This design was run with a modified .lib file in place of the original IHP SG13G2 PDK's. Gate delays, capacitances and power were changed (see the excerpt below), so these are not the results of the original IHP SG13G2. The PDK's .lef, .gds and wire RC files are unchanged.

### src/rtl/lin_tx_frame_feeder.sv
// rtl/lin_tx_frame_feeder.sv - 16x32 TX memory feeding LIN frames (data + checksum) to a byte serializer.
// Optional macro LIN_ENHANCED_CKSUM_EN adds pid_i and seeds the checksum with it (LIN 2.x enhanced).
module lin_tx_frame_feeder #(
  parameter int data_width     = 32,
  parameter int mem_addr_width = 4
) (
  input  logic                      pclk,
  input  logic                      preset_i,
  input  logic                      tx_mem_we,
  input  logic [mem_addr_width-1:0] tx_addr,
  input  logic [data_width-1:0]     tx_mem_data,
  input  logic                      start_i,
  input  logic [2:0]                slot_i,
  input  logic [3:0]                dlc_i,
`ifdef LIN_ENHANCED_CKSUM_EN
  input  logic [7:0]                pid_i,
`endif
  output logic [7:0]                byte_o,
  output logic                      byte_valid_o,
  input  logic                      byte_ready_i,
  output logic                      busy_o,
  output logic                      done_o,
  output logic                      err_o,
  output logic [7:0]                cksum_o
);

  localparam int depth = 1 << mem_addr_width;

  typedef enum logic [1:0] {IDLE, LOAD, SEND_DATA, SEND_CKSUM} state_t;

  state_t                  state_q, state_d;
  logic [data_width-1:0]   mem_q [depth];
  logic [data_width-1:0]   mem_d [depth];
  logic [2:0]              slot_q, slot_d;
  logic [3:0]              dlc_q, dlc_d;
  logic [2*data_width-1:0] shadow_q, shadow_d;
  logic [2:0]              cnt_q, cnt_d;
  logic [7:0]              sum_q, sum_d;
  logic [7:0]              cksum_q, cksum_d;
  logic                    done_q, done_d;
  logic                    err_q, err_d;

  logic [mem_addr_width-1:0] addr0, addr1;
  logic [7:0]                cur_byte;
  logic [8:0]                sum_add;
  logic [7:0]                sum_wrap;
  logic [7:0]                sum_init;
  logic                      last_byte;

`ifdef LIN_ENHANCED_CKSUM_EN
  assign sum_init = pid_i;
`else
  assign sum_init = 8'h00;
`endif

  assign addr0     = mem_addr_width'({slot_q, 1'b0});
  assign addr1     = mem_addr_width'({slot_q, 1'b1});
  assign cur_byte  = shadow_q[{cnt_q, 3'b000} +: 8];
  // LIN checksum: 8-bit add with the carry folded back in
  assign sum_add   = {1'b0, sum_q} + {1'b0, cur_byte};
  assign sum_wrap  = sum_add[7:0] + {7'b0, sum_add[8]};
  assign last_byte = (cnt_q == 3'(dlc_q - 4'd1));

  always_comb begin
    state_d      = state_q;
    mem_d        = mem_q;
    slot_d       = slot_q;
    dlc_d        = dlc_q;
    shadow_d     = shadow_q;
    cnt_d        = cnt_q;
    sum_d        = sum_q;
    cksum_d      = cksum_q;
    done_d       = 1'b0;
    err_d        = 1'b0;
    byte_o       = 8'h00;
    byte_valid_o = 1'b0;

    if (tx_mem_we) mem_d[tx_addr] = tx_mem_data;

    case (state_q)
      IDLE: begin
        if (start_i) begin
          if (dlc_i != 4'd0 && dlc_i <= 4'd8) begin
            slot_d  = slot_i;
            dlc_d   = dlc_i;
            sum_d   = sum_init;
            state_d = LOAD;
          end else begin
            err_d = 1'b1;
          end
        end
      end
      LOAD: begin
        // Snapshot uses the pre-write array, so a same-cycle write is not seen
        shadow_d = {mem_q[addr1], mem_q[addr0]};
        cnt_d    = 3'd0;
        state_d  = SEND_DATA;
      end
      SEND_DATA: begin
        byte_valid_o = 1'b1;
        byte_o       = cur_byte;
        if (byte_ready_i) begin
          sum_d = sum_wrap;
          cnt_d = cnt_q + 3'd1;
          if (last_byte) state_d = SEND_CKSUM;
        end
      end
      SEND_CKSUM: begin
        byte_valid_o = 1'b1;
        byte_o       = ~sum_q;
        if (byte_ready_i) begin
          cksum_d = ~sum_q;
          done_d  = 1'b1;
          state_d = IDLE;
        end
      end
      default: state_d = IDLE;
    endcase
  end

  always_ff @(posedge pclk or negedge preset_i) begin
    if (!preset_i) begin
      state_q  <= IDLE;
      mem_q    <= '{default: '0};
      slot_q   <= '0;
      dlc_q    <= '0;
      shadow_q <= '0;
      cnt_q    <= '0;
      sum_q    <= '0;
      cksum_q  <= '0;
      done_q   <= 1'b0;
      err_q    <= 1'b0;
    end else begin
      state_q  <= state_d;
      mem_q    <= mem_d;
      slot_q   <= slot_d;
      dlc_q    <= dlc_d;
      shadow_q <= shadow_d;
      cnt_q    <= cnt_d;
      sum_q    <= sum_d;
      cksum_q  <= cksum_d;
      done_q   <= done_d;
      err_q    <= err_d;
    end
  end

  assign busy_o  = (state_q != IDLE);
  assign done_o  = done_q;
  assign err_o   = err_q;
  assign cksum_o = cksum_q;

endmodule

### config.mk
export PLATFORM = ihp-sg13g2
export DESIGN_NAME = lin_tx_frame_feeder
export DESIGN_NICKNAME = d
export VERILOG_FILES = /design/src/rtl/lin_tx_frame_feeder.sv
export SDC_FILE = /design/constraint.sdc
export NUM_CORES = 1
export LEC_CHECK = 0
export BUFFER_PORTS_ARGS = -buffer_cell sg13g2_buf_2
export CORE_AREA = 18 18 451 238
export CTS_BUF_LIST = sg13g2_buf_8
export DETAILED_ROUTE_END_ITERATION = 16
export DIE_AREA = 0 0 469 256
export LIB_FILES = /design/modified/sg13g2_stdcell_typ_1p20V_25C.lib
export PLACE_DENSITY = 0.85
export SYNTH_ARGS = -nofsm -noshare
export SYNTH_HDL_FRONTEND = slang
export SYNTH_SLANG_ARGS = --single-unit
### constraint.sdc
create_clock -name pclk -period 3.8 [get_ports pclk]
set_input_delay 0.19 -clock pclk [delete_from_list [all_inputs] [get_ports pclk]]
set_output_delay 0.19 -clock pclk [all_outputs]
set_load 0.02 [all_outputs]
### ihp-sg13g2_excerpts/config.mk
# From ihp-sg13g2/config.mk (excerpt)
# A value set with ?= is a default, which the design's own settings replace.
export DONT_USE_CELLS += \
sg13g2_lgcp_1 \
sg13g2_sighold \
sg13g2_slgcp_1 \
sg13g2_dfrbp_2
export IO_PLACER_V ?= Metal2
export IO_PLACER_H ?= Metal3
export MIN_ROUTING_LAYER    ?= Metal2
export MAX_ROUTING_LAYER    ?= Metal5
### ihp-sg13g2_excerpts/tech.lef
# From ihp-sg13g2/lef/sg13g2_tech.lef (excerpt)
LAYER Metal1
  TYPE ROUTING ;
  DIRECTION HORIZONTAL ;
  PITCH 0.42 ;
  WIDTH 0.16 ;
END Metal1
LAYER Metal2
  TYPE ROUTING ;
  DIRECTION VERTICAL ;
  PITCH 0.48 ;
  WIDTH 0.20 ;
END Metal2
LAYER Metal3
  TYPE ROUTING ;
  DIRECTION HORIZONTAL ;
  PITCH 0.42 ;
  WIDTH 0.20 ;
END Metal3
LAYER Metal4
  TYPE ROUTING ;
  DIRECTION VERTICAL ;
  PITCH 0.48 ;
  WIDTH 0.20 ;
END Metal4
LAYER Metal5
  TYPE ROUTING ;
  DIRECTION HORIZONTAL ;
  PITCH 0.42 ;
  WIDTH 0.20 ;
END Metal5
# From ihp-sg13g2/lef/sg13g2_stdcell.lef (excerpt)
SITE CoreSite
  CLASS CORE ;
  SIZE 0.48 BY 3.78 ;
END CoreSite
### ihp-sg13g2_excerpts/setRC.tcl
# From ihp-sg13g2/setRC.tcl (excerpt)
# kohm/um and pF/um, for estimates until the routed wires are extracted.
set_layer_rc -layer Metal2 -resistance 2.53519E-03 -capacitance 1.69121E-04
set_layer_rc -layer Metal3 -resistance 1.54329E-03 -capacitance 1.82832E-04
set_layer_rc -layer Metal4 -resistance 6.31424E-04 -capacitance 1.66454E-04
set_layer_rc -layer Metal5 -resistance 6.84051E-04 -capacitance 8.57431E-05
set_wire_rc -signal -resistance 2.07259E-03 -capacitance 1.73072E-04
set_wire_rc -clock -resistance 2.48603E-03 -capacitance 1.44812E-04
### ihp-sg13g2_excerpts/modified/cells.lib
/* modified .lib (not the original values) */
/* Excerpt of the modified library that the flow read. Cells: for some kinds of gate, the type with
   the most total area after synthesis of run 1. Some cells of the worst setup path after layout of
   run 1 are included. Some of that path's arcs have their delay table, with only the index points
   near the path's slews and loads. Where several tables fit an arc's edges, the slowest sets its
   delay; tables that set no delay on this path are left out. Further tables are examples, with
   their first few index points only. Everything else is left out. */
/* /design/modified/sg13g2_stdcell_typ_1p20V_25C.lib (modified) */
library (sg13g2_stdcell_typ_1p20V_25C) {
  delay_model : table_lookup;
  capacitive_load_unit (1,pf);
  leakage_power_unit : "1pW";
  time_unit : "1ns";
  voltage_unit : "1V";
  input_threshold_pct_fall : 50;
  input_threshold_pct_rise : 50;
  nom_voltage : 1.2;
  output_threshold_pct_fall : 50;
  output_threshold_pct_rise : 50;
  slew_lower_threshold_pct_fall : 20;
  slew_lower_threshold_pct_rise : 20;
  slew_upper_threshold_pct_fall : 80;
  slew_upper_threshold_pct_rise : 80;
  power_lut_template (POWER_7x7ds1) {
    variable_1 : input_transition_time;
    variable_2 : total_output_net_capacitance;
  }
  lu_table_template (TIMING_DELAY_7x7ds1) {
    variable_1 : input_net_transition;
    variable_2 : total_output_net_capacitance;
  }
  power_lut_template (passive_POWER_7x1ds1) {
    variable_1 : input_transition_time;
  }
  cell (sg13g2_a21oi_1) {
    area : 9.072;
    cell_leakage_power : 66.3967;
    pin (Y) {
      direction : "output";
      function : "!((A1*A2)+B1)";
    }
    pin (A1) {
      direction : "input";
      capacitance : 0.00319476;
    }
    pin (A2) {
      direction : "input";
      capacitance : 0.00323246;
    }
    pin (B1) {
      direction : "input";
      capacitance : 0.00305099;
    }
  }
  cell (sg13g2_a22oi_1) {
    area : 10.8486;
    pin (Y) {
      direction : "output";
      function : "!((A1*A2)+(B1*B2))";
      timing () {
        related_pin : "B1";
        timing_sense : negative_unate;
        timing_type : combinational;
        when : "(A1 * !A2)";
        cell_rise (TIMING_DELAY_7x7ds1) {
          index_1 ("0.0966, 0.174");
          index_2 ("0.001, 0.0234");
          values ( \
            "0.118251, 0.304056", \
            "0.146412, 0.350506" \
          );
        }
      }
    }
    pin (A1) {
      direction : "input";
      capacitance : 0.00328983;
    }
    pin (A2) {
      direction : "input";
      capacitance : 0.00328143;
    }
    pin (B1) {
      direction : "input";
      capacitance : 0.00322014;
    }
    pin (B2) {
      direction : "input";
      capacitance : 0.00319631;
    }
  }
  cell (sg13g2_and2_1) {
    area : 9.072;
    cell_leakage_power : 60.5484;
    pin (X) {
      direction : "output";
      function : "(A*B)";
    }
    pin (A) {
      direction : "input";
      capacitance : 0.00216118;
    }
    pin (B) {
      direction : "input";
      capacitance : 0.0021557;
    }
  }
  cell (sg13g2_and2_2) {
    area : 10.8864;
    pin (X) {
      direction : "output";
      function : "(A*B)";
      timing () {
        related_pin : "B";
        timing_sense : positive_unate;
        timing_type : combinational;
        cell_rise (TIMING_DELAY_7x7ds1) {
          index_1 ("0.0966, 0.174, 0.3294, 0.6408");
          index_2 ("0.001, 0.0468");
          values ( \
            "0.178779, 0.295807", \
            "0.215466, 0.335108", \
            "0.270624, 0.395766", \
            "0.350911, 0.487312" \
          );
        }
      }
    }
    pin (A) {
      direction : "input";
      capacitance : 0.00215784;
    }
    pin (B) {
      direction : "input";
      capacitance : 0.00217024;
    }
  }
  cell (sg13g2_buf_1) {
    area : 7.2576;
    cell_leakage_power : 43.0236;
    pin (X) {
      direction : "output";
      function : "A";
      timing () {
        related_pin : "A";
        timing_sense : positive_unate;
        timing_type : combinational;
        cell_rise (TIMING_DELAY_7x7ds1) {
          index_1 ("0.0966, 0.174, 0.3294, 0.6408");
          index_2 ("0.039, 0.0648");
          values ( \
            "0.175516, 0.240868", \
            "0.195052, 0.260514", \
            "0.224029, 0.289195", \
            "0.265826, 0.33091" \
          );
        }
      }
      internal_power () {
        related_pin : "A";
        rise_power (POWER_7x7ds1) {
          index_1 ("0.0186, 0.0966");
          index_2 ("0.001, 0.0234");
          values ( \
            "0.00645729, 0.00692059", \
            "0.00615065, 0.00653039" \
          );
        }
      }
    }
    pin (A) {
      direction : "input";
      capacitance : 0.00258026;
    }
  }
  cell (sg13g2_dfrbpq_1) {
    area : 48.9888;
    cell_leakage_power : 255.258;
    pin (Q) {
      direction : "output";
      function : "IQ";
      timing () {
        related_pin : "CLK";
        timing_sense : non_unate;
        timing_type : rising_edge;
        cell_rise (TIMING_DELAY_7x7ds1) {
          index_1 ("0.0186, 0.0966, 0.174");
          index_2 ("0.001, 0.0234, 0.039");
          values ( \
            "0.173506, 0.245927, 0.294008", \
            "0.21521, 0.288269, 0.336479", \
            "0.243703, 0.316628, 0.364825" \
          );
        }
      }
    }
    pin (CLK) {
      direction : "input";
      capacitance : 0.0025758;
      internal_power () {
        rise_power (passive_POWER_7x1ds1) {
          index_1 ("0.0186, 0.0966");
          values ( \
            "0.012041, 0.0116199" \
          );
        }
      }
    }
    pin (D) {
      direction : "input";
      capacitance : 0.00132025;
    }
    pin (RESET_B) {
      direction : "input";
      capacitance : 0.00473059;
    }
    ff (IQ,IQN) {
      clear : "RESET_B'";
      clocked_on : "CLK";
      next_state : "D";
    }
  }
  cell (sg13g2_inv_1) {
    area : 5.4432;
    cell_leakage_power : 34.0217;
    pin (Y) {
      direction : "output";
      function : "!(A)";
      timing () {
        related_pin : "A";
        timing_sense : negative_unate;
        timing_type : combinational;
        cell_rise (TIMING_DELAY_7x7ds1) {
          index_1 ("0.0186, 0.0966, 0.174");
          index_2 ("0.001, 0.0234, 0.039");
          values ( \
            "0.0242663, 0.100178, 0.151202", \
            "0.0470034, 0.150307, 0.203364", \
            "0.058362, 0.190015, 0.24926" \
          );
        }
      }
    }
    pin (A) {
      direction : "input";
      capacitance : 0.00260938;
    }
  }
  cell (sg13g2_mux2_1) {
    area : 18.144;
    cell_leakage_power : 162.584;
    pin (X) {
      direction : "output";
      function : "(!S*A0)+(S*A1)";
      timing () {
        related_pin : "S";
        timing_sense : negative_unate;
        timing_type : combinational;
        when : "(A0 * !A1)";
        cell_fall (TIMING_DELAY_7x7ds1) {
          index_1 ("0.0966, 0.174, 0.3294");
          index_2 ("0.001, 0.0234, 0.039");
          values ( \
            "0.201231, 0.278456, 0.320868", \
            "0.226121, 0.303209, 0.345795", \
            "0.261825, 0.339023, 0.381491" \
          );
        }
      }
      internal_power () {
        related_pin : "S";
        rise_power (POWER_7x7ds1) {
          index_1 ("0.0186, 0.0966, 0.174");
          index_2 ("0.001, 0.0234");
          values ( \
            "0.0103475, 0.0107814", \
            "0.0102434, 0.0106553", \
            "0.0102078, 0.010539" \
          );
        }
      }
    }
    pin (A0) {
      direction : "input";
      capacitance : 0.00239127;
    }
    pin (A1) {
      direction : "input";
      capacitance : 0.00248076;
    }
    pin (S) {
      direction : "input";
      capacitance : 0.00434327;
    }
  }
  cell (sg13g2_nand2_1) {
    area : 7.2576;
    cell_leakage_power : 47.1224;
    pin (Y) {
      direction : "output";
      function : "!(A*B)";
      timing () {
        related_pin : "A";
        timing_sense : negative_unate;
        timing_type : combinational;
        cell_rise (TIMING_DELAY_7x7ds1) {
          index_1 ("0.0186, 0.0966");
          index_2 ("0.001, 0.0234");
          values ( \
            "0.0206734, 0.0790429", \
            "0.0397721, 0.117857" \
          );
        }
      }
    }
    pin (A) {
      direction : "input";
      capacitance : 0.00297251;
    }
    pin (B) {
      direction : "input";
      capacitance : 0.00306746;
    }
  }
  cell (sg13g2_nor2_1) {
    area : 7.2576;
    cell_leakage_power : 35.6571;
    pin (Y) {
      direction : "output";
      function : "!(A+B)";
      timing () {
        related_pin : "A";
        timing_sense : negative_unate;
        timing_type : combinational;
        cell_rise (TIMING_DELAY_7x7ds1) {
          index_1 ("0.0186, 0.0966, 0.174");
          index_2 ("0.001, 0.0234");
          values ( \
            "0.0411089, 0.169459", \
            "0.0642984, 0.199959", \
            "0.0768986, 0.226572" \
          );
        }
      }
    }
    pin (A) {
      direction : "input";
      capacitance : 0.00340556;
    }
    pin (B) {
      direction : "input";
      capacitance : 0.00326935;
    }
  }
  cell (sg13g2_o21ai_1) {
    area : 9.072;
    cell_leakage_power : 91.1808;
    pin (Y) {
      direction : "output";
      function : "!((A1+A2)*B1)";
      timing () {
        related_pin : "A1";
        timing_sense : negative_unate;
        timing_type : combinational;
        cell_rise (TIMING_DELAY_7x7ds1) {
          index_1 ("0.0186, 0.0966");
          index_2 ("0.001, 0.0234, 0.039");
          values ( \
            "0.0561469, 0.187847, 0.278027", \
            "0.0800926, 0.215067, 0.305484" \
          );
        }
      }
    }
    pin (A1) {
      direction : "input";
      capacitance : 0.00333783;
    }
    pin (A2) {
      direction : "input";
      capacitance : 0.00330719;
    }
    pin (B1) {
      direction : "input";
      capacitance : 0.00317753;
    }
  }
  cell (sg13g2_or2_1) {
    area : 9.072;
    cell_leakage_power : 54.0006;
    pin (X) {
      direction : "output";
      function : "(A+B)";
      timing () {
        related_pin : "A";
        timing_sense : positive_unate;
        timing_type : combinational;
        cell_rise (TIMING_DELAY_7x7ds1) {
          index_1 ("0.0186, 0.0966");
          index_2 ("0.001, 0.0234");
          values ( \
            "0.0450934, 0.0978728", \
            "0.0748243, 0.128022" \
          );
        }
      }
    }
    pin (A) {
      direction : "input";
      capacitance : 0.00274031;
    }
    pin (B) {
      direction : "input";
      capacitance : 0.0025498;
    }
  }
  cell (sg13g2_xnor2_1) {
    area : 14.5152;
    cell_leakage_power : 112.965;
    pin (Y) {
      direction : "output";
      function : "!(A^B)";
      timing () {
        related_pin : "A";
        timing_sense : non_unate;
        timing_type : combinational;
        cell_fall (TIMING_DELAY_7x7ds1) {
          index_1 ("0.3294, 0.6408, 1.263");
          index_2 ("0.001, 0.0234");
          values ( \
            "0.101163, 0.220094", \
            "0.129179, 0.288819", \
            "0.163213, 0.390244" \
          );
        }
      }
    }
    pin (A) {
      direction : "input";
      capacitance : 0.00528448;
    }
    pin (B) {
      direction : "input";
      capacitance : 0.00478301;
    }
  }
}
(results with the modified .lib)
**Cells and area after synthesis of run 1, for the excerpt's cell types**

Cells by type:

| library cell | count | total area (um2) |
|---|---|---|
| dfrbpq_1 | 605 | 29,638.2 |
| mux2_1 | 540 | 9,797.8 |
| buf_1 | 217 | 1,574.9 |
| a21oi_1 | 138 | 1,251.9 |
| nor2_1 | 114 | 827.4 |
| o21ai_1 | 32 | 290.3 |
| nand2_1 | 32 | 232.2 |
| xnor2_1 | 11 | 159.7 |
| a22oi_1 | 10 | 108.5 |
| inv_1 | 11 | 59.9 |
| and2_1 | 6 | 54.4 |
| or2_1 | 5 | 45.4 |
| and2_2 | 1 | 10.9 |
| other types (25) | 300 | 7,058.0 |
| total | 2,022 | 51,109.5 |

**Cell delays on the worst setup path of the routed design of run 1**

Extracted parasitics: loads include the wires, and delays are computed at the effective capacitance, not at the whole load.

- Kind: flip-flop to flip-flop
- Clock arrival at the launching flip-flop: 0.3312 ns

Arcs:

| library cell | pins | transitions | wire delay to the input (ns) | slew at the input (ns) | fanout | load capacitance (pF) | cell delay (ns) |
|---|---|---|---|---|---|---|---|
| dfrbpq_1 | CLK->Q | rise->rise | 0.0000 | 0.0308 | 6 | 0.0380 | 0.2975 |
| buf_1 | A->X | rise->rise | 0.0002 | 0.1766 | 6 | 0.0390 | 0.1953 |
| mux2_1 | S->X | rise->fall | 0.0005 | 0.1499 | 1 | 0.0038 | 0.2280 |
| mux4_1 | A3->X | fall->fall | 0.0000 | 0.0436 | 6 | 0.0336 | 0.3372 |
| a22oi_1 | B1->Y | fall->rise | 0.0006 | 0.1498 | 4 | 0.0171 | 0.2804 |
| and2_2 | B->X | rise->rise | 0.0002 | 0.2514 | 5 | 0.0255 | 0.3082 |
| a221oi_1 | B2->Y | rise->fall | 0.0002 | 0.1065 | 5 | 0.0264 | 0.2684 |
| a21o_1 | B1->X | fall->fall | 0.0004 | 0.2552 | 1 | 0.0058 | 0.2411 |
| a221oi_1 | B1->Y | fall->rise | 0.0000 | 0.0542 | 3 | 0.0172 | 0.3424 |
| xnor2_1 | A->Y | rise->fall | 0.0002 | 0.3668 | 2 | 0.0075 | 0.1405 |
| a21o_2 | A1->X | fall->fall | 0.0001 | 0.0816 | 1 | 0.0034 | 0.1957 |
| a21o_1 | A2->X | fall->fall | 0.0000 | 0.0456 | 1 | 0.0018 | 0.1536 |

- Arrival time: 3.3220 ns
- Data required time: 4.0007 ns
- Path slack: 0.6787 ns

(results with the modified .lib)
==> results of run 1 <==
-- per-stage QoR --
step | cell area (sq um) | instances | setup WS (ns) | power, mW | hold WS (ns)
floorplan | 51110 | 2022 | 1.371 | 17.50 | 0.2802
global placement | 52320 | 2191 | 0.7821 | 18.85 | 0.2847
detailed placement | 52320 | 2191 | 0.7216 | 19.00 | 0.2899
CTS | 54660 | 2291 | 0.7066 | 22.68 | 0.03013
global route | 54660 | 2291 | 0.4524 | 23.52 | 0.02008
finish | 54660 | 2291 | 0.6787 | 22.75 | 0.06986
-- registers in the layout, summed over array words and instances, names as in the netlist --
name	count
mem_q	512
state_q	2
sum_q	8
slot_q	3
cksum_o	8
dlc_q	3
cnt_q	3
done_o	1
shadow_q	64
err_o	1
-- layer usage --
metal	global-route usage (%)	share of wire, %
Metal2	22.68	49
Metal3	17.14	49
Metal4	0.1094	2.0
Metal5	0	0.014
-- cells by family after synthesis --
kind of cell,count (synthesis)
and+or+nand+nor,274
DFF,605
buffers and inverters,247
AOI/OAI and AO/OA,200
xor gates and xnor gates,18
muxes,678
-- layout make-up --
type / count / area (sq um) / area share (%)
sequential: 605 / 29640 / 54.22
multi-input combinational: 1170 / 19540 / 35.75
timing repair buffer: 405 / 3088 / 5.649
clock buffer: 98 / 2312 / 4.229
inverter: 13 / 81.65 / 0.1494
-- worst paths after layout --
check | end | slack (ns) | cells after the start
min in group asynchronous | mem_q[138] | 0.36 | 2
max reg2reg | sum_q[6] | 0.68 | 11
min | slot_q[1] | 0.07 | 2
max in group asynchronous | mem_q[178] | 2.39 | 7
max | sum_q[6] | 0.68 | 11
min reg2reg | cksum_o[3] | 0.30 | 2
-- power breakdown --
| part | switching, mW | internal [mW] |
|---|---|---|
| clock network | 1.56 | 2.14 |
| registers | 0.670 | 11.8 |
| logic | 2.80 | 3.74 |
| total | 5.03 | 17.7 |
-- worst reg2reg max path, stage delays in order (launching register included) --
cell	delay, ns
dfrbpq_1	0.30
buf_1	0.20
mux2_1	0.23
mux4_1	0.34
a22oi_1	0.28
and2_2	0.31
a221oi_1	0.27
a21o_1	0.24
a221oi_1	0.34
xnor2_1	0.14
a21o_2	0.20
a21o_1	0.15
-- placed cells by master (no fill, tap or decap), drive strengths merged, types with 5 or more instances in the layout --
cell type and n:
mux4 138, xor2 7, and2 7, buf 501, a21oi 140, nand3 7
a21o 8, nand2 32, a221oi 10, mux2 540, nor3 19, or2 5
dfrbpq 605, xnor2 11, inv 13, nor2 115, o21ai 32, nand2b 7
a22oi 10, nor2b 69
-- timing repair --
action,4_1_cts,5_1_grt
setup buffers,0,0
hold endpoints to repair,2,0
resized for setup,0,0
hold buffers,2,0
==> out/results.txt, run 1 <==
Status - finished, violations left
Failing checks - fanout limit
Setup crit start - cnt_q[2]
Crit path buffers/inverters - 1
Total length of routed Metal3 wires - 44.53 mm
Slew at the pin closest to its max-slew limit - 0.8045 ns
Core area - 0.09318 sq mm
Setup TNS - 0 ns
Slew HR - 67.91%
Initial DRC count - 956
Die Ht - 256 um
Clock Sink Count - 605
Worst stage delay on the critical path - 0.34 ns
Largest family of logic cells by synthesized area - multiplexers
Routed WL per cell - 40.00 um
CTS max path bufs - 3
Simple-Gate Fraction of Synth Area - 4.498%
CTS tree - done
Final Critical Period - 3.121 ns
Fin Clk Skew - 0.007892 ns
Htree depth - 4
CTS clock-pin slew for the worst setup and hold paths - 0.03 ns
Max-cap violations - 0
Arr. time, crit path - 3.32 ns
Gpl congestion - 0.4787
Final setup vio count - 0
Post-synthesis xor/xnor area fraction - 0.5112%
First-pass GRT wire length - 139.6 mm
Most used DFF post-synth - dfrbpq_1
Clock Latency Late Sink - 0.33 ns
Seq/Total Area, Yosys - 57.99%
Slew Limit Fails - 0
Number of global-route vias before repair - 18040
Most common cell in the netlist - dfrbpq_1
Die ar. - 0.1201 sq mm
Cells after synthesis - 2022
Mean Syn Cell Area - 25.28 sq um
Slowest CP cell - mux4_1
Critical path class - reg2reg
Register bit total from synthesis - 605
R2r startpoint - cnt_q[2]
Vias per inst - 7.356
Final ANT Viol Nets - 0
Syn Std Cell Area - 0.05111 sq mm
Synth top area cells - dfrbpq_1 58%, mux2_1 19%, mux4_1 10%
Top cells by count, synth - 605 x dfrbpq_1, 540 x mux2_1, 217 x buf_1, 138 x a21oi_1, 138 x mux4_1
Drt first pass iters - 4
Critical path's top delay family - compound AO/OA/AOI/OAI gates
Clock buffer count from CTS - 93
LEAKAGE - 1561 nW
Tap cell count - 0
IO Count - 68
Final HPWL DP - 68.55 mm
IO Port Bufs - 67
Count of different cell masters after synthesis - 38
Post-synthesis mux area share - 29.46%
Complex-gate fraction of the synthesized area - 3.773%
Initial antenna violation count - 0
Final Core Density - 58.66%
Row count - 57
GRT Total Usage - 9.843%
RSZ-0062 raised after global routing - false
Filler instances - 4226
Final Hold Fails - 0
DRC - 0
Final #Nets - 2336
Area grow syn2layout - 6.954%
WL Metal2 - 45.26 mm
Crit path capture type - flop
Worst path cell trace - buf_1 > mux2_1 > mux4_1 > a22oi_1 > and2_2 > a221oi_1 > a21o_1 > a221oi_1 > xnor2_1 > a21o_2 > a21o_1
WL Metal4 - 1.836 mm
Worst vdd ir - 6267 uV
Post-route clock period utilization - 82.14%
Synth warnings - 1
Fmax - 320.4 MHz
CP max FO - 6
Total Wirelength - 91.65 mm
Gr ovfl total - 0
Yosys top cell by area - dfrbpq_1
Die width - 469 um
Synth top area share - 57.99%
Net count after synthesis - 2070
CTS root buf - buf_8
Tightest Hold Check Type - in2reg
Max-fanout violation count - 1
Worst EP required - 4.00 ns
CP startpoint kind - flop
Pwr Density - 416.1 mW/mm^2
Vias - 16850
N_diodes - 0
Min-delay src - slot_i[1]
Largest net degree at the start of global routing - 17
Initial Util - 54.85%
Share of cells above drive strength 1 - 7.900%
No activity file was read; power rests on OpenSTA's default activity.
==> inputs of run 2 (changes only) <==
- clock period: 3.8 -> 3.2 ns (I/O delays scaled with it)
(results with the modified .lib)
==> out/results.txt, run 2 (synthesized netlist as in run 1, its figures left out) <==
Switching Share - 22.26% (+0.16 points)
CTS tree - done
R2R depth - 13 (+2)
Post-route clock period utilization - 93.12% (+11 points)
Min-delay src - slot_i[2]
Final setup vio count - 0 (unchanged)
WL Metal2 - 46.52 mm (+2.8%)
Failing checks - fanout limit
Final Hold Fails - 0 (unchanged)
Cell count after placement - 2196 (+0.23%)
Slew Limit Fails - 0 (unchanged)
Pint - 21.06 mW (+19%)
Post_cts resized - 0 (unchanged)
Drt first pass iters - 5 (+1)
Clock Latency Late Sink - 0.34 ns (about the same)
Slew at the pin closest to its max-slew limit - 1.079 ns (+0.2746 ns)
Final Critical Period - 2.980 ns (-0.1414 ns)
First-pass GRT wire length - 141.3 mm (+1.2%)
N_diodes - 0 (unchanged)
Worst vdd ir - 5064 uV (-19%)
DRC - 0 (unchanged)
Tightest Hold Check Type - in2reg
Fin cells - 2310 (+0.83%)
Worst EP required - 3.40 ns (-0.60 ns)
Share of cells above drive strength 1 - 8.268% (+0.37 points)
CTS root buf - buf_8
Crit path capture type - flop
Hold endpoint - slot_q[2]
CP startpoint kind - flop
Core area - 0.09318 sq mm (unchanged)
Worst path cell trace - buf_1 > mux2_1 > mux4_1 > a22oi_1 > and2_2 > a221oi_1 > buf_1 > a21o_1 > a221oi_1 > buf_2 > xnor2_1 > a21o_2 > a21o_1
Gpl congestion - 0.4623 (-3.4%)
Critical path class - reg2reg
Pwr Density - 493.1 mW/mm^2 (+18%)
Die Ht - 256 um (unchanged)
Combinational power share - 29.0% (+0.3 points)
Final HPWL DP - 69.08 mm (+0.78%)
CP max FO - 8 (+2)
Slowest CP cell - mux4_1
Internal reg-to-reg setup slack - 0.22 ns (-0.46 ns)
Worst r2r dst - sum_q[6]
Row count - 57 (unchanged)
Max reg flops - 512 (unchanged)
Largest Register - mem_q
Clock share of power - 16.2% (about the same)
R2r startpoint - cnt_q[2]
Largest net degree at the start of global routing - 17 (unchanged)
Status - finished, violations left
Total Wirelength - 93.29 mm (+1.8%)
Htree depth - 4 (unchanged)
Number of global-route vias before repair - 18500 (+2.5%)
Routed WL per cell - 40.39 um (+0.96%)
Leading cell type in the layout, fill and taps excluded - dfrbpq_1
Sequential share of power - 54.8% (-0.2 points)
IO Port Bufs - 67 (unchanged)
Net switching power - 6.032 mW (+20%)
Tap cell count - 0 (unchanged)
Gr ovfl total - 0 (unchanged)
Setup TNS - 0 ns (unchanged)
Clock buffer count from CTS - 93 (unchanged)
Initial Util - 54.85% (unchanged)
Die width - 469 um (unchanged)
Fmax - 335.6 MHz (+4.7%)
Final ANT Viol Nets - 0 (unchanged)
Worst stage delay on the critical path - 0.35 ns (about the same)
GRT Total Usage - 9.949% (+0.11 points)
Slew HR - 56.96% (-11 points)
Final #Nets - 2355 (+0.81%)
Area grow syn2layout - 7.505%
Commonest cells after routing, fill and taps aside - 605 x dfrbpq_1, 540 x mux2_1, 328 x buf_1
RSZ-0062 raised after global routing - false
Arr. time, crit path - 3.18 ns (-0.14 ns)
WL Metal4 - 1.851 mm (+0.82%)
Setup crit start - cnt_q[2]
Initial antenna violation count - 0 (unchanged)
Fin Clk Skew - 0.01449 ns (+0.006595 ns)
Initial DRC count - 872 (-8.8%)
Total length of routed Metal3 wires - 44.83 mm (+0.66%)
Clock Sink Count - 605 (unchanged)
Die ar. - 0.1201 sq mm (unchanged)
Vias per inst - 7.360 (about the same)
IO Count - 68 (unchanged)
Vias - 17000 (+0.88%)
Biggest registers after layout - mem_q (512), shadow_q (64)
Max-fanout violation count - 1 (unchanged)
CTS max path bufs - 3 (unchanged)
Max-cap violations - 0 (unchanged)
Hold path cells - 2 (unchanged)
CTS clock-pin slew for the worst setup and hold paths - 0.03 ns (about the same)
LEAKAGE - 1552 nW (-0.62%)
-- run 2: final cells by class --
| type | count | area, sq um |
|---|---|---|
| Multi-Input combinational cell | 1170 | 19540 |
| Clock buffer | 98 | 2312 |
| Timing Repair Buffer | 424 | 3369 |
| Fill cell | 4227 | 38240 |
| Inverter | 13 | 81.65 |
| Sequential cell | 605 | 29640 |
-- run 2: repair_timing --
item                                   CTS  global route
setup endpoints to repair                0             1
setup buffers                            0             2
endpoints found under the hold margin    8            10
hold buffers                             9             5
-- run 2: how the worst max path moves through the flow --
stage / slack (ns) / endpoint / cells past startpoint
after detailed placement: 0.18 / sum_q[6] / 12
after global placement: 0.25 / sum_q[6] / 12
after global routing: 0.03 / sum_q[6] / 13
after floorplan: 0.77 / sum_q[6] / 16
after CTS: 0.17 / sum_q[6] / 12
final: 0.22 / sum_q[6] / 13
-- run 2: power by group through the flow --
| stage | clock network, mW | registers [mW] | logic, mW |
|---|---|---|---|
| 6_report | 4.39 | 14.9 | 7.85 |
| 5_1_grt | 4.67 | 15.0 | 8.34 |
| 4_1_cts | 4.39 | 14.8 | 7.77 |
| 3_5_place_dp | 0 | 14.9 | 7.69 |
| 3_3_place_gp | 0 | 14.9 | 7.54 |
| 2_1_floorplan | 0 | 14.6 | 6.22 |
-- run 2: per-layer routing --
| metal | share of wire [%] | vias to the layer above | global-route usage, % |
|---|---|---|---|
| Metal1 | - | 8466 | - |
| Metal2 | 50 | 8250 | 22.99 |
| Metal3 | 48 | 280 | 17.23 |
| Metal4 | 2.0 | 6 | 0.1553 |
| Metal5 | 0.095 | - | 0 |
-- run 2: critical path, delay by kind of cell, from the launching register on --
| kind | cells | cell delay, ns |
|---|---|---|
| AO/OA/AOI/OAI | 6 | 1.10 |
| multiplexers | 2 | 0.58 |
| buffers and inverters | 3 | 0.47 |
| flip-flops | 1 | 0.30 |
| AND/OR/NAND/NOR | 1 | 0.30 |
| XOR/XNOR | 1 | 0.08 |
-- run 2: per-stage QoR --
step	worst slack (ns)	hold WS (ns)	total power [mW]	utilization, %	cell area [sq um]
floorplan	0.7712	0.2502	20.78	-	51110
global placement	0.2527	0.2856	22.40	56.22	52390
detailed placement	0.1783	0.2892	22.61	56.22	52390
CTS	0.1668	0.008088	27.00	58.86	54850
global route	0.02607	0.002061	28.00	58.97	54950
finish	0.2201	0.04693	27.09	58.97	54950
==> inputs of run 3 (changes only) <==
- CELL_PAD_IN_SITES_DETAIL_PLACEMENT: unset -> 1
- CELL_PAD_IN_SITES_GLOBAL_PLACEMENT: unset -> 1
- CORE_AREA: 18 18 451 238 -> 18 18 455 240
- DIE_AREA: 0 0 469 256 -> 0 0 473 258
- PLACE_DENSITY: 0.85 -> 0.94
- clock period: 3.2 -> 3.28 ns (I/O delays scaled with it)
(results with the modified .lib)
==> out/results.txt, run 3 (synthesized netlist as in run 1, its figures left out) <==
Status - finished, violations left
Failing checks - fanout limit
Tap cell count - 0 (unchanged)
Worst Setup Slack, final - 0.1325 ns (-0.08760 ns)
Final Hold Fails - 0 (unchanged)
Core area - 0.09566 sq mm (+2.7%)
RSZ-0062 raised after global routing - false
Final #Nets - 2365 (+0.42%)
Die width - 473 um (+0.85%)
LEAKAGE - 1504 nW (-3.0%)
Vias - 18010 (+5.9%)
Commonest cells after routing, fill and taps aside - 605 x dfrbpq_1, 540 x mux2_1, 337 x buf_1
Slew HR - 59.77% (+2.8 points)
Routed WL per cell - 48.74 um (+21%)
Tightest Hold Check Type - in2reg
DRC - 0 (unchanged)
Min-delay src - tx_mem_data[12]
N_diodes - 0 (unchanged)
Fin Clk Skew - 0.01654 ns (+0.002051 ns)
Filler instances - 5205 (+23%)
Row count - 58 (+1.8%)
Max reg flops - 512 (unchanged)
Worst r2r dst - sum_q[6]
CTS root buf - buf_8
Post-route clock period utilization - 95.96% (+2.8 points)
Critical path class - reg2reg
Pwr Density - 491.5 mW/mm^2 (-0.32%)
Worst vdd ir - 6877 uV (+36%)
Final Core Density - 57.51% (-1.5 points)
Clock buffer count from CTS - 93 (unchanged)
CP max FO - 6 (-2)
Leading cell type in the layout, fill and taps excluded - dfrbpq_1
GRT Total Usage - 11.87% (+1.9 points)
Crit path capture type - flop
Max-fanout violation count - 1 (unchanged)
Final HPWL DP - 83.92 mm (+21%)
Area grow syn2layout - 7.640%
Hold path cells - 2 (unchanged)
Hold endpoint - mem_q[140]
Initial antenna violation count - 0 (unchanged)
First-pass GRT wire length - 166.6 mm (+18%)
Setup TNS - 0 ns (unchanged)
Die ar. - 0.1220 sq mm (+1.6%)
Worst stage delay on the critical path - 0.37 ns (+0.02 ns)
Drt first pass iters - 5 (unchanged)
CP startpoint kind - flop
Number of global-route vias before repair - 19670 (+6.3%)
CTS tree - done
Largest Register - mem_q
Initial DRC count - 1034 (+19%)
IO Port Bufs - 67 (unchanged)
Clock Latency Late Sink - 0.35 ns (about the same)
Initial Util - 53.43% (-1.4 points)
Gpl congestion - 0.4785 (+3.5%)
Worst path cell trace - buf_1 > mux4_1 > mux2_1 > a22oi_1 > and2_2 > a221oi_1 > a21o_1 > a221oi_1 > xnor2_1 > a21o_2 > a21o_1
Worst EP required - 3.49 ns (+0.09 ns)
Gr ovfl total - 0 (unchanged)
Htree depth - 4 (unchanged)
R2R depth - 11 (-2)
CTS clock-pin slew for the worst setup and hold paths - 0.03 ns (about the same)
Biggest registers after layout - mem_q (512), shadow_q (64)
Reg area - 0.02964 sq mm (unchanged)
Clock Sink Count - 605 (unchanged)
Final ANT Viol Nets - 0 (unchanged)
Die Ht - 258 um (+0.78%)
Max-cap violations - 0 (unchanged)
Final Critical Period - 3.148 ns (+0.1676 ns)
Final setup vio count - 0 (unchanged)
Internal reg-to-reg setup slack - 0.13 ns (-0.09 ns)
Share of cells above drive strength 1 - 8.362% (+0.094 points)
CTS max path bufs - 3 (unchanged)
Arr. time, crit path - 3.35 ns (+0.17 ns)
Total Wirelength - 113.1 mm (+21%)
Largest net degree at the start of global routing - 17 (unchanged)
Slew Limit Fails - 0 (unchanged)
R2r startpoint - cnt_q[2]
# Post-CTS Setup Buffers - 0 (unchanged)
IO Count - 68 (unchanged)
Vias per inst - 7.763 (+5.5%)
Multi-input logic area - 0.01954 sq mm (unchanged)
Place WS - 0.2249 ns (+0.04657 ns)
Fmax - 317.7 MHz (-5.3%)
Slowest CP cell - a221oi_1
Min Hold Slack - 0.04515 ns (-0.001781 ns)
Slew at the pin closest to its max-slew limit - 1.009 ns (-0.07047 ns)
[run 3: cell count changes in the layout (fill, tap and decap cells not counted), sizes merged]
cell	change
buf	+12
dlygate4sd3	-2
[run 3: worst max-delay path by stage]
stage                     cells past startpoint     start  slack [ns]       end
after floorplan                              16  cnt_q[2]        0.85  sum_q[6]
after global placement                       11  cnt_q[2]        0.49  sum_q[6]
after detailed placement                     11  cnt_q[2]        0.22  sum_q[6]
after CTS                                    11  cnt_q[2]        0.21  sum_q[6]
after global routing                         11  cnt_q[2]        0.03  sum_q[6]
final                                        11  cnt_q[2]        0.13  sum_q[6]
[run 3: layout make-up]
type / instances / share of cell area, %
Sequential cell: 605 / 53.87
Multi-Input combinational cell: 1170 / 35.53
Timing Repair Buffer: 434 / 6.250
Clock buffer: 98 / 4.202
Inverter: 13 / 0.1484
[run 3: report_power, final]
group	total, mW	switching [mW]	internal (mW)
combinational	8.08	3.71	4.37
clock	4.37	1.88	2.48
sequential	14.6	0.879	13.7
total	27.0	6.47	20.6
[run 3: routing by layer]
layer | wire, um | GRT usage, % | vias up
Metal1 | - | - | 8474
Metal2 | 56770 | 27.61 | 9167
Metal3 | 53640 | 20.30 | 361
Metal4 | 2463 | 0.2436 | 9
Metal5 | 213 | 0.05819 | -
[run 3: critical path: cells and delay by family (launching register included)]
family                 cells  cell delay [ns]
AO/OA/AOI/OAI              6             1.43
multiplexers               2             0.57
AND/OR/NAND/NOR            1             0.35
flip-flops                 1             0.28
buffers and inverters      1             0.23
XOR/XNOR                   1             0.15
[run 3: timing repair]
action                     in CTS  in global routing
hold buffers                    6                  6
setup endpoints to repair       0                  0
hold endpoints to repair        6                  6
gates resized for setup         0                  0
[run 3: metrics by stage]
stage / area, sq um / std cells / total power, mW
floorplan: 51110 / 2022 / 20.27
global placement: 52510 / 2210 / 22.04
detailed placement: 52510 / 2210 / 22.51
CTS: 54920 / 2314 / 26.89
global route: 55010 / 2320 / 27.86
finish: 55010 / 2320 / 27.04
